## config.mk

```make
export PLATFORM = ihp-sg13g2
export DESIGN_NAME = dcache_axi_bridge_flat
export DESIGN_NICKNAME = d
export VERILOG_FILES = /design/src/rtl/dcache_axi_bridge_if.sv /design/src/rtl/dcache_axi_bridge.sv /design/src/flat_wrapper.sv
export SDC_FILE = /design/constraint.sdc
export NUM_CORES = 1
export LEC_CHECK = 0
export BUFFER_PORTS_ARGS = -buffer_cell sg13g2_buf_4
export CAP_MARGIN = 20
export CORE_UTILIZATION = 43
export DETAILED_ROUTE_END_ITERATION = 16
export PLACE_DENSITY = 0.9
export SLEW_MARGIN = 20
export SYNTH_ARGS = -nofsm -noshare
export SYNTH_HDL_FRONTEND = slang
export SYNTH_SLANG_ARGS = --single-unit
```

## constraint.sdc

```tcl
create_clock -name clk -period 1.05 [get_ports clk]
set_input_delay 0.0525 -clock clk [delete_from_list [all_inputs] [get_ports clk]]
set_output_delay 0.0525 -clock clk [all_outputs]
set_load 0.05 [all_outputs]
```

## src/rtl/dcache_axi_bridge_if.sv

```systemverilog
// Signal bundle between the D-cache request port, the bridge, and the AXI4 interconnect.
// The master modport is the bridge's view; the slave modport is the cache/interconnect view.
interface dcache_axi_bridge_if #(
  parameter int unsigned ADDR_W = 32,
  parameter int unsigned DATA_W = 64
);
  logic                  req_ena;
  logic                  req_we;
  logic [63:0]           req_addr;
  logic [DATA_W-1:0]     req_wdata;
  logic [DATA_W/8-1:0]   req_wmask;
  logic                  resp_valid;
  logic [DATA_W-1:0]     resp_data;
  logic                  resp_err;

  logic                  ar_valid;
  logic                  ar_ready;
  logic [ADDR_W-1:0]     ar_addr;
  logic                  r_valid;
  logic                  r_ready;
  logic [DATA_W-1:0]     r_data;
  logic [1:0]            r_resp;

  logic                  aw_valid;
  logic                  aw_ready;
  logic [ADDR_W-1:0]     aw_addr;
  logic                  w_valid;
  logic                  w_ready;
  logic [DATA_W-1:0]     w_data;
  logic [DATA_W/8-1:0]   w_strb;
  logic                  b_valid;
  logic                  b_ready;
  logic [1:0]            b_resp;

  modport master (
    input  req_ena, req_we, req_addr, req_wdata, req_wmask,
    output resp_valid, resp_data, resp_err,
    output ar_valid, ar_addr, r_ready, aw_valid, aw_addr, w_valid, w_data, w_strb, b_ready,
    input  ar_ready, r_valid, r_data, r_resp, aw_ready, w_ready, b_valid, b_resp
  );

  modport slave (
    output req_ena, req_we, req_addr, req_wdata, req_wmask,
    input  resp_valid, resp_data, resp_err,
    input  ar_valid, ar_addr, r_ready, aw_valid, aw_addr, w_valid, w_data, w_strb, b_ready,
    output ar_ready, r_valid, r_data, r_resp, aw_ready, w_ready, b_valid, b_resp
  );
endinterface

```

## src/rtl/dcache_axi_bridge.sv

```systemverilog
// D-cache miss/writeback responder: one request at a time, issued as a single-beat 64-bit
// AXI4 read or write, answered with a one-cycle completion pulse. All outputs are registered.
module dcache_axi_bridge #(
  parameter int unsigned ADDR_W = 32,
  parameter int unsigned DATA_W = 64
) (
  input logic                 clk,
  input logic                 rst,
  dcache_axi_bridge_if.master bus
);

  typedef enum logic [2:0] {StIdle, StAr, StR, StAww, StB, StResp} state_e;

  state_e                state_q, state_d;
  logic [ADDR_W-1:0]     addr_q, addr_d;
  logic [DATA_W-1:0]     wdata_q, wdata_d;
  logic [DATA_W/8-1:0]   wmask_q, wmask_d;
  logic [DATA_W-1:0]     resp_data_q, resp_data_d;
  logic                  resp_err_q, resp_err_d;
  logic                  aw_done_q, aw_done_d;
  logic                  w_done_q, w_done_d;
  logic                  ar_valid_q, ar_valid_d;
  logic                  r_ready_q, r_ready_d;
  logic                  aw_valid_q, aw_valid_d;
  logic                  w_valid_q, w_valid_d;
  logic                  b_ready_q, b_ready_d;
  logic                  resp_valid_q, resp_valid_d;

  // Offset bits and address bits above ADDR_W are intentionally dropped.
  logic unused_addr_bits;
  if (ADDR_W < 64) begin : g_addr_hi
    assign unused_addr_bits = ^{bus.req_addr[63:ADDR_W], bus.req_addr[2:0]};
  end else begin : g_addr_full
    assign unused_addr_bits = ^bus.req_addr[2:0];
  end

  always_comb begin
    state_d     = state_q;
    addr_d      = addr_q;
    wdata_d     = wdata_q;
    wmask_d     = wmask_q;
    resp_data_d = resp_data_q;
    resp_err_d  = resp_err_q;
    aw_done_d   = aw_done_q;
    w_done_d    = w_done_q;

    unique case (state_q)
      StIdle: begin
        if (bus.req_ena) begin
          addr_d    = {bus.req_addr[ADDR_W-1:3], 3'b000};
          wdata_d   = bus.req_wdata;
          wmask_d   = bus.req_wmask;
          aw_done_d = 1'b0;
          w_done_d  = 1'b0;
          state_d   = bus.req_we ? StAww : StAr;
        end
      end
      StAr: begin
        if (ar_valid_q && bus.ar_ready) state_d = StR;
      end
      StR: begin
        if (r_ready_q && bus.r_valid) begin
          resp_data_d = bus.r_data;
          resp_err_d  = (bus.r_resp != 2'b00);
          state_d     = StResp;
        end
      end
      StAww: begin
        // Address and data channels complete independently, possibly in the same cycle.
        aw_done_d = aw_done_q | (aw_valid_q & bus.aw_ready);
        w_done_d  = w_done_q | (w_valid_q & bus.w_ready);
        if (aw_done_d && w_done_d) state_d = StB;
      end
      StB: begin
        if (b_ready_q && bus.b_valid) begin
          resp_data_d = '0;
          resp_err_d  = (bus.b_resp != 2'b00);
          state_d     = StResp;
        end
      end
      StResp: begin
        state_d = StIdle;
      end
      default: begin
        state_d = StIdle;
      end
    endcase

    // Outputs are registered copies of what the next state asserts.
    ar_valid_d   = (state_d == StAr);
    r_ready_d    = (state_d == StR);
    aw_valid_d   = (state_d == StAww) && !aw_done_d;
    w_valid_d    = (state_d == StAww) && !w_done_d;
    b_ready_d    = (state_d == StB);
    resp_valid_d = (state_d == StResp);
  end

  always_ff @(posedge clk) begin
    if (rst) begin
      state_q      <= StIdle;
      addr_q       <= '0;
      wdata_q      <= '0;
      wmask_q      <= '0;
      resp_data_q  <= '0;
      resp_err_q   <= 1'b0;
      aw_done_q    <= 1'b0;
      w_done_q     <= 1'b0;
      ar_valid_q   <= 1'b0;
      r_ready_q    <= 1'b0;
      aw_valid_q   <= 1'b0;
      w_valid_q    <= 1'b0;
      b_ready_q    <= 1'b0;
      resp_valid_q <= 1'b0;
    end else begin
      state_q      <= state_d;
      addr_q       <= addr_d;
      wdata_q      <= wdata_d;
      wmask_q      <= wmask_d;
      resp_data_q  <= resp_data_d;
      resp_err_q   <= resp_err_d;
      aw_done_q    <= aw_done_d;
      w_done_q     <= w_done_d;
      ar_valid_q   <= ar_valid_d;
      r_ready_q    <= r_ready_d;
      aw_valid_q   <= aw_valid_d;
      w_valid_q    <= w_valid_d;
      b_ready_q    <= b_ready_d;
      resp_valid_q <= resp_valid_d;
    end
  end

  assign bus.resp_valid = resp_valid_q;
  assign bus.resp_data  = resp_data_q;
  assign bus.resp_err   = resp_err_q;
  assign bus.ar_valid   = ar_valid_q;
  assign bus.ar_addr    = addr_q;
  assign bus.r_ready    = r_ready_q;
  assign bus.aw_valid   = aw_valid_q;
  assign bus.aw_addr    = addr_q;
  assign bus.w_valid    = w_valid_q;
  assign bus.w_data     = wdata_q;
  assign bus.w_strb     = wmask_q;
  assign bus.b_ready    = b_ready_q;

endmodule

```

## src/flat_wrapper.sv

```systemverilog
// flat-port wrapper written by rule: the top's interface ports become plain ports
module dcache_axi_bridge_flat 
#(
  parameter int unsigned ADDR_W = 32,
  parameter int unsigned DATA_W = 64
)
  (clk, rst, bus_req_ena, bus_req_we, bus_req_addr, bus_req_wdata, bus_req_wmask, bus_resp_valid, bus_resp_data, bus_resp_err, bus_ar_valid, bus_ar_addr, bus_r_ready, bus_aw_valid, bus_aw_addr, bus_w_valid, bus_w_data, bus_w_strb, bus_b_ready, bus_ar_ready, bus_r_valid, bus_r_data, bus_r_resp, bus_aw_ready, bus_w_ready, bus_b_valid, bus_b_resp);
  dcache_axi_bridge_if #(.ADDR_W(ADDR_W), .DATA_W(DATA_W)) bus_i ();
  input logic clk;
  input logic rst;
  input wire logic [$bits(bus_i.req_ena)-1:0] bus_req_ena;
  input wire logic [$bits(bus_i.req_we)-1:0] bus_req_we;
  input wire logic [$bits(bus_i.req_addr)-1:0] bus_req_addr;
  input wire logic [$bits(bus_i.req_wdata)-1:0] bus_req_wdata;
  input wire logic [$bits(bus_i.req_wmask)-1:0] bus_req_wmask;
  output wire logic [$bits(bus_i.resp_valid)-1:0] bus_resp_valid;
  output wire logic [$bits(bus_i.resp_data)-1:0] bus_resp_data;
  output wire logic [$bits(bus_i.resp_err)-1:0] bus_resp_err;
  output wire logic [$bits(bus_i.ar_valid)-1:0] bus_ar_valid;
  output wire logic [$bits(bus_i.ar_addr)-1:0] bus_ar_addr;
  output wire logic [$bits(bus_i.r_ready)-1:0] bus_r_ready;
  output wire logic [$bits(bus_i.aw_valid)-1:0] bus_aw_valid;
  output wire logic [$bits(bus_i.aw_addr)-1:0] bus_aw_addr;
  output wire logic [$bits(bus_i.w_valid)-1:0] bus_w_valid;
  output wire logic [$bits(bus_i.w_data)-1:0] bus_w_data;
  output wire logic [$bits(bus_i.w_strb)-1:0] bus_w_strb;
  output wire logic [$bits(bus_i.b_ready)-1:0] bus_b_ready;
  input wire logic [$bits(bus_i.ar_ready)-1:0] bus_ar_ready;
  input wire logic [$bits(bus_i.r_valid)-1:0] bus_r_valid;
  input wire logic [$bits(bus_i.r_data)-1:0] bus_r_data;
  input wire logic [$bits(bus_i.r_resp)-1:0] bus_r_resp;
  input wire logic [$bits(bus_i.aw_ready)-1:0] bus_aw_ready;
  input wire logic [$bits(bus_i.w_ready)-1:0] bus_w_ready;
  input wire logic [$bits(bus_i.b_valid)-1:0] bus_b_valid;
  input wire logic [$bits(bus_i.b_resp)-1:0] bus_b_resp;
  assign bus_i.req_ena = bus_req_ena;
  assign bus_i.req_we = bus_req_we;
  assign bus_i.req_addr = bus_req_addr;
  assign bus_i.req_wdata = bus_req_wdata;
  assign bus_i.req_wmask = bus_req_wmask;
  assign bus_resp_valid = bus_i.resp_valid;
  assign bus_resp_data = bus_i.resp_data;
  assign bus_resp_err = bus_i.resp_err;
  assign bus_ar_valid = bus_i.ar_valid;
  assign bus_ar_addr = bus_i.ar_addr;
  assign bus_r_ready = bus_i.r_ready;
  assign bus_aw_valid = bus_i.aw_valid;
  assign bus_aw_addr = bus_i.aw_addr;
  assign bus_w_valid = bus_i.w_valid;
  assign bus_w_data = bus_i.w_data;
  assign bus_w_strb = bus_i.w_strb;
  assign bus_b_ready = bus_i.b_ready;
  assign bus_i.ar_ready = bus_ar_ready;
  assign bus_i.r_valid = bus_r_valid;
  assign bus_i.r_data = bus_r_data;
  assign bus_i.r_resp = bus_r_resp;
  assign bus_i.aw_ready = bus_aw_ready;
  assign bus_i.w_ready = bus_w_ready;
  assign bus_i.b_valid = bus_b_valid;
  assign bus_i.b_resp = bus_b_resp;
  dcache_axi_bridge #(.ADDR_W(ADDR_W), .DATA_W(DATA_W)) u_core (.clk(clk), .rst(rst), .bus(bus_i));
endmodule
```

==> flow_metrics.tcl, run 1 <==
set metrics [dict create \
    grt_pass1_wl_um 77300 \
    fin_setup_tns_ns -27.62 \
    coreArea_mm2 0.0319 \
    drt-total-wl_um 66300 \
    synthDistinctLibCells 29 \
    worstPathArrival_ns 1.59 \
    hold_violations 0 \
    wl_metal4_um 8030 \
    multi_input_area_mm2 0.00520 \
    drv_slew 0 \
    area_growth_syn_to_layout_pct 105 \
    clk_latency_ns 0.37 \
    clk_pin_slew_ns 0.03 \
    start_kind "flip-flop" \
    gr-total-overflow 0 \
    clock_sinks 177 \
    drv_fanout 1 \
    avgRoutedWirePerCell_um 40.9 \
    die_y_um 215 \
    postLayoutCellArea_mm2 0.0285 \
    yosysWarnings 1 \
    whs_path_depth 4 \
    port_buffers 378 \
    status "complete, but fails checks" \
    finalNetCount 1819 \
    crit_chain "buf_8 -> nor2_2 -> nand4_1 -> and2_2 -> buf_4 -> buf_8 -> buf_1 -> a22oi_1 -> nor2_1" \
    synthFlopType "dfrbpq_1" \
    die_x_um 215 \
    min_period_ns 1.34 \
    rrSetupSlack_ns -0.29 \
    wl_metal3_um 24000 \
    synth.ff_latch_count 177 \
    fmax_ghz 0.746 \
    io_pins 420 \
    cts_max_level 5 \
    first_iter_violations 1067 \
    instances_no_fill 1619 \
    hold_start "bus_r_resp[1]" \
    viasPerCell 6.21 \
    dp_cells 1354 \
    r2r_start "u_core.state_q[0]" \
    fin_skew_ns 0.0145 \
    drt-metal2-wl_um 34000 \
    clock-root-buffer "buf_8" \
    min_period_over_period_pct 128 \
    r2r_cells 9 \
    n_antenna_cell 0 \
    ir_worst_vdd_mv 18.8 \
    die_area_mm2 0.0462 \
    violations "fanout limit, setup timing" \
    power_density_mw_per_mm2 762 \
    r2r-end "u_core.bus.resp_data[35]" \
    dr.pass1.iters 5 \
    max_slew_margin_pct 90.0 \
    power.total_mw 21.8 \
    place_area_mm2 0.0210 \
    cp_slowest_stage_delay_ns 0.22 \
    whs_endpoint "u_core.bus.resp_err" \
    hpwl_um 32100 \
    rows 47 \
    power.leakage_nw 624 \
    layout-drive-gt1-share_pct 49.4 \
    regArea_mm2 0.00868 \
    required_ns 1.30 \
    crit_path_frequent_cell "buf_8" \
    initial_core_util_pct 43.6 \
    cts_made_buffers 49 \
    rsz0062_at_grt "true" \
    path_class "reg2reg" \
    antenna_left 0 \
    cap_viol_max_count 0 \
    drc 0 \
    fin_util_pct 89.5 \
    endpoint_kind "flip-flop" \
    worst_slack_ns -0.290 \
    grt_max_degree 17 \
    grt_pass1_vias 9124 \
    gp_congestion 0.595 \
    vias 10054 \
    seq_area_frac_synth_pct 62.3 \
    tightest_slew_ns 0.250 \
    num_tap_cells 0 \
    cts_tree "built" \
    grt.total_usage_pct 15.1 \
    clockBufferDepth 3 \
    synth_area_mm2 0.0139 \
    crit_slowest_cell "dfrbpq_2" \
    antenna_found_initial 0 \
    cp_max_fo 8 \
    hold_class "in2reg" \
    fill_cells 724 \
    synth.avg_cell_area_um2 18.2 \
    setup_viol 176 \
    syn_inst 764 \
]
-- how the worst max path moves through the flow --
stage	from	slack, ns	endpoint
after floorplan	u_core.state_q[0]	0.02	u_core.bus.resp_err
after global placement	u_core.state_q[0]	-0.02	u_core.bus.w_data[36]
after detailed placement	u_core.state_q[0]	-0.08	u_core.bus.w_data[28]
after CTS	u_core.state_q[0]	-0.04	u_core.bus.resp_data[17]
after global routing	u_core.state_q[0]	-0.32	u_core.bus.resp_data[35]
final	u_core.state_q[0]	-0.29	u_core.bus.resp_data[35]
-- state kept, by name, summed over array words and instances, names as in the netlist --
| signal | count |
|---|---|
| u_core.bus.w_valid | 1 |
| u_core.bus.aw_valid | 1 |
| u_core.bus.w_strb | 8 |
| u_core.bus.resp_err | 1 |
| u_core.bus.w_data | 64 |
| u_core.bus.resp_valid | 1 |
| u_core.aw_done_q | 1 |
| u_core.bus.ar_addr | 29 |
| u_core.state_q | 3 |
| u_core.bus.b_ready | 1 |
| u_core.bus.resp_data | 64 |
| u_core.w_done_q | 1 |
| u_core.bus.ar_valid | 1 |
| u_core.bus.r_ready | 1 |
-- kinds of logic (layout without fill, tap and decap cells) --
logic type	count (synthesis)	after routing	synth area share, %
AND/OR/NAND/NOR	308	308	16.6
AO/OA/AOI/OAI	178	178	12.7
buffers and inverters	99	773	8.31
flip-flops	177	177	62.3
other	2	183	0.104
-- report_power, final --
group | total, mW | internal (mW) | switching (mW)
registers | 9.85 | 9.60 | 0.241
logic | 4.75 | 2.39 | 2.36
clock network | 7.16 | 4.57 | 2.59
total | 21.8 | 16.6 | 5.19
-- metrics by stage --
| step | hold WS (ns) | worst slack, ns |
|---|---|---|
| 5_1_grt | 0.0821 | -0.319 |
| 4_1_cts | 0.0194 | -0.0437 |
| 3_5_place_dp | 0.224 | -0.0837 |
| 6_report | 0.107 | -0.290 |
| 3_3_place_gp | 0.219 | -0.0247 |
| 2_1_floorplan | 0.158 | 0.0206 |
-- final cells by class --
| cell class | instances | share of cell area (%) |
|---|---|---|
| clock buffers | 49 | 5.27 |
| clock inverters | 15 | 0.286 |
| inverters | 1 | 0.0191 |
| multi-input cells | 486 | 18.2 |
| flip-flops and latches | 177 | 30.4 |
| tie cells | 183 | 4.65 |
| repair buffers | 708 | 41.1 |
-- repair_timing --
item | 4_1_cts | 5_1_grt
setup buffers | 3 | 27
pin swaps | 54 | 145
endpoints found under the setup margin | 161 | 170
gates resized for setup | 27 | 393
hold buffers | 172 | 0
hold endpoints to repair | 176 | 0
-- Yosys cell counts (2+ instances only) --
master / count / share of area (%)
nand2_1: 209 / 11
dfrbpq_1: 177 / 62
a21oi_1: 103 / 6.7
nor2_1: 72 / 3.8
a22oi_1: 67 / 5.2
buf_1: 55 / 2.9
buf_8: 15 / 2.5
buf_2: 13 / 0.85
buf_4: 13 / 1.4
and2_1: 7 / 0.46
a21o_1: 4 / 0.37
nand3_1: 3 / 0.20
nand4_1: 3 / 0.23
nor3_1: 3 / 0.20
a221oi_1: 2 / 0.21
buf_16: 2 / 0.65
nand2b_1: 2 / 0.13
nor2_2: 2 / 0.16
nor2b_1: 2 / 0.13
-- layout by cell type, fill, tap and decap left out, types with 3 or more instances in the layout --
| cell type | instances |
|---|---|
| a21o_1 | 3 |
| a21oi_1 | 6 |
| a21oi_2 | 98 |
| a22oi_1 | 67 |
| and2_1 | 6 |
| buf_1 | 55 |
| buf_16 | 54 |
| buf_2 | 11 |
| buf_4 | 384 |
| buf_8 | 81 |
| dfrbpq_1 | 172 |
| dfrbpq_2 | 5 |
| dlygate4sd3_1 | 172 |
| inv_1 | 16 |
| nand2_1 | 56 |
| nand2_2 | 153 |
| nand3_1 | 3 |
| nand4_1 | 3 |
| nor2_1 | 65 |
| nor2_2 | 9 |
| tiehi | 177 |
| tielo | 6 |
-- critical path: cells and delay by family (launching register included) --
kind                   cells  cell delay (ns)
DFF                        1             0.22
buffers and inverters      4             0.35
and+or+nand+nor            4             0.53
AOI/OAI and AO/OA          1             0.11
-- routing by layer --
layer,up-vias,track usage (%),part of all wire (%)
Metal1,4193,-,-
Metal5,-,0,0.23
Metal2,4998,41.6,51
Metal3,843,19.4,36
Metal4,20,2.14,12
(Power assumes the default switching activity.)
==> run 2, diff against run 1 <==
ABC_AREA = 1   (was default)
==> run 2 against run 1 <==
- the flow still finishes with violations (fanout limit, setup timing)
- sequential share of layout area increased by 2.3 points
- largest cell class unchanged
- power increased by 0.49%
- global-route usage grew 0.46 points
- highest routed layer unchanged
- wire length down 7.7%
- flip-flop and latch count stayed put
==> flow_metrics.tcl, run 2 <==
set metrics [dict create \
    synthSimpleGateAreaFrac_pct 6.53 \
    endpoint_kind "flip-flop" \
    coreArea_mm2 0.0310 \
    fmax_ghz 0.800 \
    io_pins 420 \
    gp_congestion 0.595 \
    synthDistinctLibCells 21 \
    power.leakage_nw 651 \
    finalNetCount 1804 \
    path_class "reg2reg" \
    hold_start "bus_aw_ready" \
    rsz0062_at_grt "true" \
    rrSetupSlack_ns -0.20 \
    area_growth_syn_to_layout_pct 93.9 \
    cts_tree "built" \
    cp_max_fo 8 \
    grt_max_degree 17 \
    place_area_mm2 0.0208 \
    hold_class "in2reg" \
    first_iter_violations 1103 \
    clockBufferDepth 3 \
    yosysTopAreaCell "dfrbpq_1" \
    postLayoutCellArea_mm2 0.0265 \
    rows 46 \
    grt.total_usage_pct 15.6 \
    cts_made_buffers 49 \
    antenna_found_initial 0 \
    r2r_cells 8 \
    grt_pass1_wl_um 78200 \
    start_kind "flip-flop" \
    tightest_slew_ns 0.209 \
    drv_fanout 1 \
    violations "fanout limit, setup timing" \
    drt-total-wl_um 61200 \
    worstPathArrival_ns 1.45 \
    drv_slew 0 \
    vias 9741 \
    seq_area_frac_synth_pct 63.3 \
    ir_worst_vdd_mv 13.1 \
    max_slew_margin_pct 91.7 \
    hold_violations 0 \
    min_period_ns 1.25 \
    synth.ff_latch_count 177 \
    initial_core_util_pct 44.2 \
    layout-drive-gt1-share_pct 34.9 \
    avgRoutedWirePerCell_um 38.1 \
    die_y_um 213 \
    synth_compound_area_share_pct 18.8 \
    regArea_mm2 0.00868 \
    synth.avg_cell_area_um2 17.8 \
    viasPerCell 6.07 \
    power_density_mw_per_mm2 824 \
    r2r_start "u_core.state_q[0]" \
    synthFlopType "dfrbpq_1" \
    yosysMostFrequentCell "dfrbpq_1" \
    fin_util_pct 85.7 \
    dp_cells 1347 \
    setup_viol 93 \
    syn_inst 771 \
    hpwl_um 31700 \
    clk_pin_slew_ns 0.04 \
    instances_no_fill 1604 \
    n_antenna_cell 0 \
    num_tap_cells 0 \
    antenna_left 0 \
    fin_skew_ns 0.0126 \
    required_ns 1.25 \
    layout_common_cells "buf_4, tiehi, dfrbpq_1" \
    synth_top_area_share_pct 63.3 \
    grt_pass1_vias 9103 \
    whs_path_depth 7 \
    port_buffers 378 \
    status "complete, but fails checks" \
    synth_comb_area_leader "compound AO/OA/AOI/OAI gates" \
    synth_area_mm2 0.0137 \
    min_period_over_period_pct 119 \
    cts_max_level 5 \
    die_x_um 213 \
    synth_common_cells "dfrbpq_1, inv_1, a21oi_1" \
    clock-root-buffer "buf_8" \
    whs_endpoint "u_core.aw_done_q" \
    r2r-end "u_core.bus.resp_data[16]" \
    drc 0 \
    synth-xor-area-share_pct 0 \
    fill_cells 780 \
    synth.area.mux_share_pct 0 \
    layout_commonest_cell "buf_4" \
    die_area_mm2 0.0456 \
    dr.pass1.iters 5 \
    worst_slack_ns -0.201 \
    cap_viol_max_count 0 \
    ys_top_cells_by_area "dfrbpq_1, a21oi_1, o21ai_1" \
    gr-total-overflow 0 \
    clk_latency_ns 0.37 \
    clock_sinks 177 \
    yosysWarnings 1 \
    multi_input_area_mm2 0.00365 \
]
==> run 2: cell families after synthesis <==
kind of cell           count (synthesis)
AO/OA/AOI/OAI                        272
AND/OR/NAND/NOR                      118
other                                  2
buffers and inverters                202
flip-flops                           177
==> run 2: worst max-delay path by stage <==
stage,slack (ns),end,cells after the start,from
finish,-0.20,u_core.bus.resp_data[16],8,u_core.state_q[0]
global route,-0.24,u_core.bus.resp_data[16],8,u_core.state_q[2]
CTS,-0.01,u_core.bus.w_strb[5],9,u_core.state_q[0]
detailed placement,-0.14,u_core.bus.w_strb[1],9,u_core.state_q[2]
global placement,-0.02,u_core.bus.ar_addr[20],8,u_core.state_q[0]
floorplan,0.06,u_core.bus.resp_data[10],6,u_core.bus.r_ready
==> run 2: where the power goes <==
group	internal, mW	switching (mW)
clock network	4.57	2.56
registers	9.81	0.335
logic	2.09	2.49
==> run 2: worst max-delay path: stages (launching register included) <==
cell      delay [ns]
dfrbpq_2        0.20
nor2_2          0.09
nand2_2         0.08
nor2_2          0.14
buf_8           0.15
buf_16          0.09
buf_16          0.07
a22oi_1         0.07
nor2_1          0.19
==> run 2: what timing repair did <==
item | 4_1_cts | 5_1_grt
hold buffers | 169 | 0
setup buffers | 1 | 24
setup endpoints to repair | 87 | 156
endpoints found under the hold margin | 171 | 0
cloned | 0 | 0
pin swaps | 3 | 50
resized for setup | 16 | 134
==> run 2: through the flow <==
step                      power (mW)  setup WS [ns]  hold slack (ns)  TNS [ns]
after floorplan                 11.9         0.0605            0.151         0
final                           21.9         -0.201           0.0757     -5.91
after CTS                       20.8        -0.0115          0.00349   -0.0308
after global placement          13.4        -0.0157            0.215    -0.113
after global routing            22.3         -0.245           0.0589    -13.19
after detailed placement        13.5         -0.145            0.218     -2.20
==> run 2: layer usage <==
metal	vias up	wire length, µm	share of wire, %	global-route usage (%)
Metal3	806	22300	37	20.4
Metal1	4133	-	-	-
Metal5	-	59	0.096	0
Metal4	17	7040	11	1.75
Metal2	4785	31700	52	42.9
==> run 2: layout make-up <==
class,count,area share (%)
clock buffers,49,5.67
multi-input cells,390,13.8
repair buffers,679,40.3
clock inverters,15,0.308
flip-flops and latches,177,32.7
inverters,111,2.29
tie cells,183,5.00
==> run 3, diff against run 2 <==
HOLD_SLACK_MARGIN = 0.08   (was default)
==> run 3 against run 2 <==
- the run still ends with fanout limit, setup timing unresolved
- combinational power grew 2%
- via count rose by 0.37%
- power rose by 0.21%
- die area is the same
- largest power group unchanged
- global-route usage hardly changed
- largest cell class unchanged
- count of clock-buffer cells in the layout unchanged
- setup slack better by 0.064 ns
- non-clock buffer count up 8
==> flow_metrics.tcl, run 3 (synthesized netlist as in run 2, its figures left out) <==
set metrics [dict create \
    hold_violations 0 \
    drv_slew 0 \
    multi_input_area_mm2 0.00363 \
    die_y_um 213 \
    endpoint_kind "flip-flop" \
    clock_sinks 177 \
    worst_slack_ns -0.137 \
    fill_cells 794 \
    vias 9777 \
    port_buffers 378 \
    min_period_over_period_pct 113 \
    clk_latency_ns 0.38 \
    tightest_slew_ns 0.234 \
    status "complete, but fails checks" \
    max_slew_margin_pct 90.7 \
    use_metal4_pct 1.95 \
    fmax_ghz 0.843 \
    ir_worst_vdd_mv 10.2 \
    start_kind "flip-flop" \
    avgRoutedWirePerCell_um 37.8 \
    finalNetCount 1812 \
    dr.pass1.iters 5 \
    grt.total_usage_pct 15.6 \
    cts_made_buffers 49 \
    gp_congestion 0.595 \
    drc 0 \
    antenna_left 0 \
    min_period_ns 1.19 \
    power.leakage_nw 651 \
    whs_endpoint "u_core.bus.r_ready" \
    first_iter_violations 1219 \
    r2r-end "u_core.bus.w_data[51]" \
    drv_fanout 1 \
    die_x_um 213 \
    layout_common_cells "buf_4, tiehi, dlygate4sd3_1" \
    hold_class "in2reg" \
    clock-root-buffer "buf_8" \
    setup_viol 116 \
    whs_path_depth 6 \
    r2r_start "u_core.state_q[0]" \
    required_ns 1.29 \
    grt_pass1_wl_um 78000 \
    initial_core_util_pct 44.2 \
    viasPerCell 6.07 \
    metal3_usage_pct 20.0 \
    layout_commonest_cell "buf_4" \
    cts_max_level 5 \
    rsz0062_at_grt "true" \
    regArea_mm2 0.00868 \
    cp_max_fo 8 \
    path_class "reg2reg" \
    violations "fanout limit, setup timing" \
    clk_pin_slew_ns 0.03 \
    power_density_mw_per_mm2 827 \
    busiest_layer "Metal2" \
    area_growth_syn_to_layout_pct 93.5 \
    coreArea_mm2 0.0310 \
    die_area_mm2 0.0456 \
    gr-total-overflow 0 \
    grt_use_metal2_pct 43.1 \
    place_area_mm2 0.0208 \
    layout-drive-gt1-share_pct 34.1 \
    postLayoutCellArea_mm2 0.0265 \
    num_tap_cells 0 \
    antenna_found_initial 0 \
    worstPathArrival_ns 1.42 \
    io_pins 420 \
    grt_max_degree 17 \
    n_antenna_cell 0 \
    rows 46 \
    fin_hold_ws_ns 0.178 \
    hold_start "bus_r_valid" \
    fin_skew_ns 0.00761 \
    hpwl_um 31700 \
    cap_viol_max_count 0 \
    drt-total-wl_um 61000 \
    cts_tree "built" \
    r2r_cells 9 \
    clockBufferDepth 3 \
    rrSetupSlack_ns -0.14 \
    grt_pass1_vias 9132 \
]
==> run 3: cell types whose count changed in the layout (fill, tap and decap cells not counted), sizes merged <==
cell / previous run / this run
dlygate4sd3: 169 / 175
buf: 559 / 561
==> run 3: cell type report <==
cell class,count,share of cell area (%)
Sequential cell,177,32.8
Timing Repair Buffer,687,40.2
Inverter,111,2.30
Tie cell,183,5.01
Clock inverter,15,0.308
Multi-Input combinational cell,390,13.7
Clock buffer,49,5.68
==> run 3: how the worst max path moves through the flow <==
| stage | slack, ns | startpoint | end | cells past startpoint |
|---|---|---|---|---|
| after floorplan | 0.06 | u_core.bus.r_ready | u_core.bus.resp_data[10] | 6 |
| after global placement | -0.02 | u_core.state_q[0] | u_core.bus.ar_addr[20] | 8 |
| after detailed placement | -0.14 | u_core.state_q[2] | u_core.bus.w_strb[1] | 9 |
| after CTS | -0.01 | u_core.state_q[0] | u_core.bus.w_strb[5] | 9 |
| after global routing | -0.19 | u_core.state_q[0] | u_core.bus.w_data[51] | 9 |
| final | -0.14 | u_core.state_q[0] | u_core.bus.w_data[51] | 9 |
==> run 3: stage by stage <==
step	setup TNS [ns]	power (mW)	util, %	worst slack (ns)	std cells
finish	-5.95	21.9	85.5	-0.137	1612
global route	-12.79	22.3	85.5	-0.192	1612
CTS	-0.0308	20.8	81.7	-0.0115	1587
detailed placement	-2.20	13.5	67.1	-0.145	1347
global placement	-0.113	13.4	67.1	-0.0157	1345
floorplan	0	11.9	-	0.0605	952
==> run 3: critical path, cell delays in order (launching register included) <==
cell and delay [ns]:
dfrbpq_2 0.21, nor2_2 0.09, inv_1 0.06, nor2_2 0.08, buf_2 0.12, buf_16 0.10
buf_16 0.08, buf_16 0.07, o21ai_1 0.12, a21oi_2 0.11
==> run 3: layer usage <==
| layer | wire, µm | part of all wire [%] |
|---|---|---|
| Metal2 | 31600 | 52 |
| Metal4 | 7120 | 12 |
| Metal5 | 11 | 0.018 |
| Metal3 | 22300 | 36 |
==> run 3: power by group <==
group          internal (mW)  total, mW  switching, mW
sequential              9.82       10.2          0.336
combinational           2.13       4.66           2.53
clock                   4.57       7.09           2.52
total                   16.5       21.9           5.39
==> run 3: timing repair <==
action,in CTS,in global routing
endpoints found under the hold margin,175,0
resized for setup,16,117
setup endpoints to repair,87,153
hold buffers,175,0
pin swaps,3,33
cloned,0,0
setup buffers,1,26
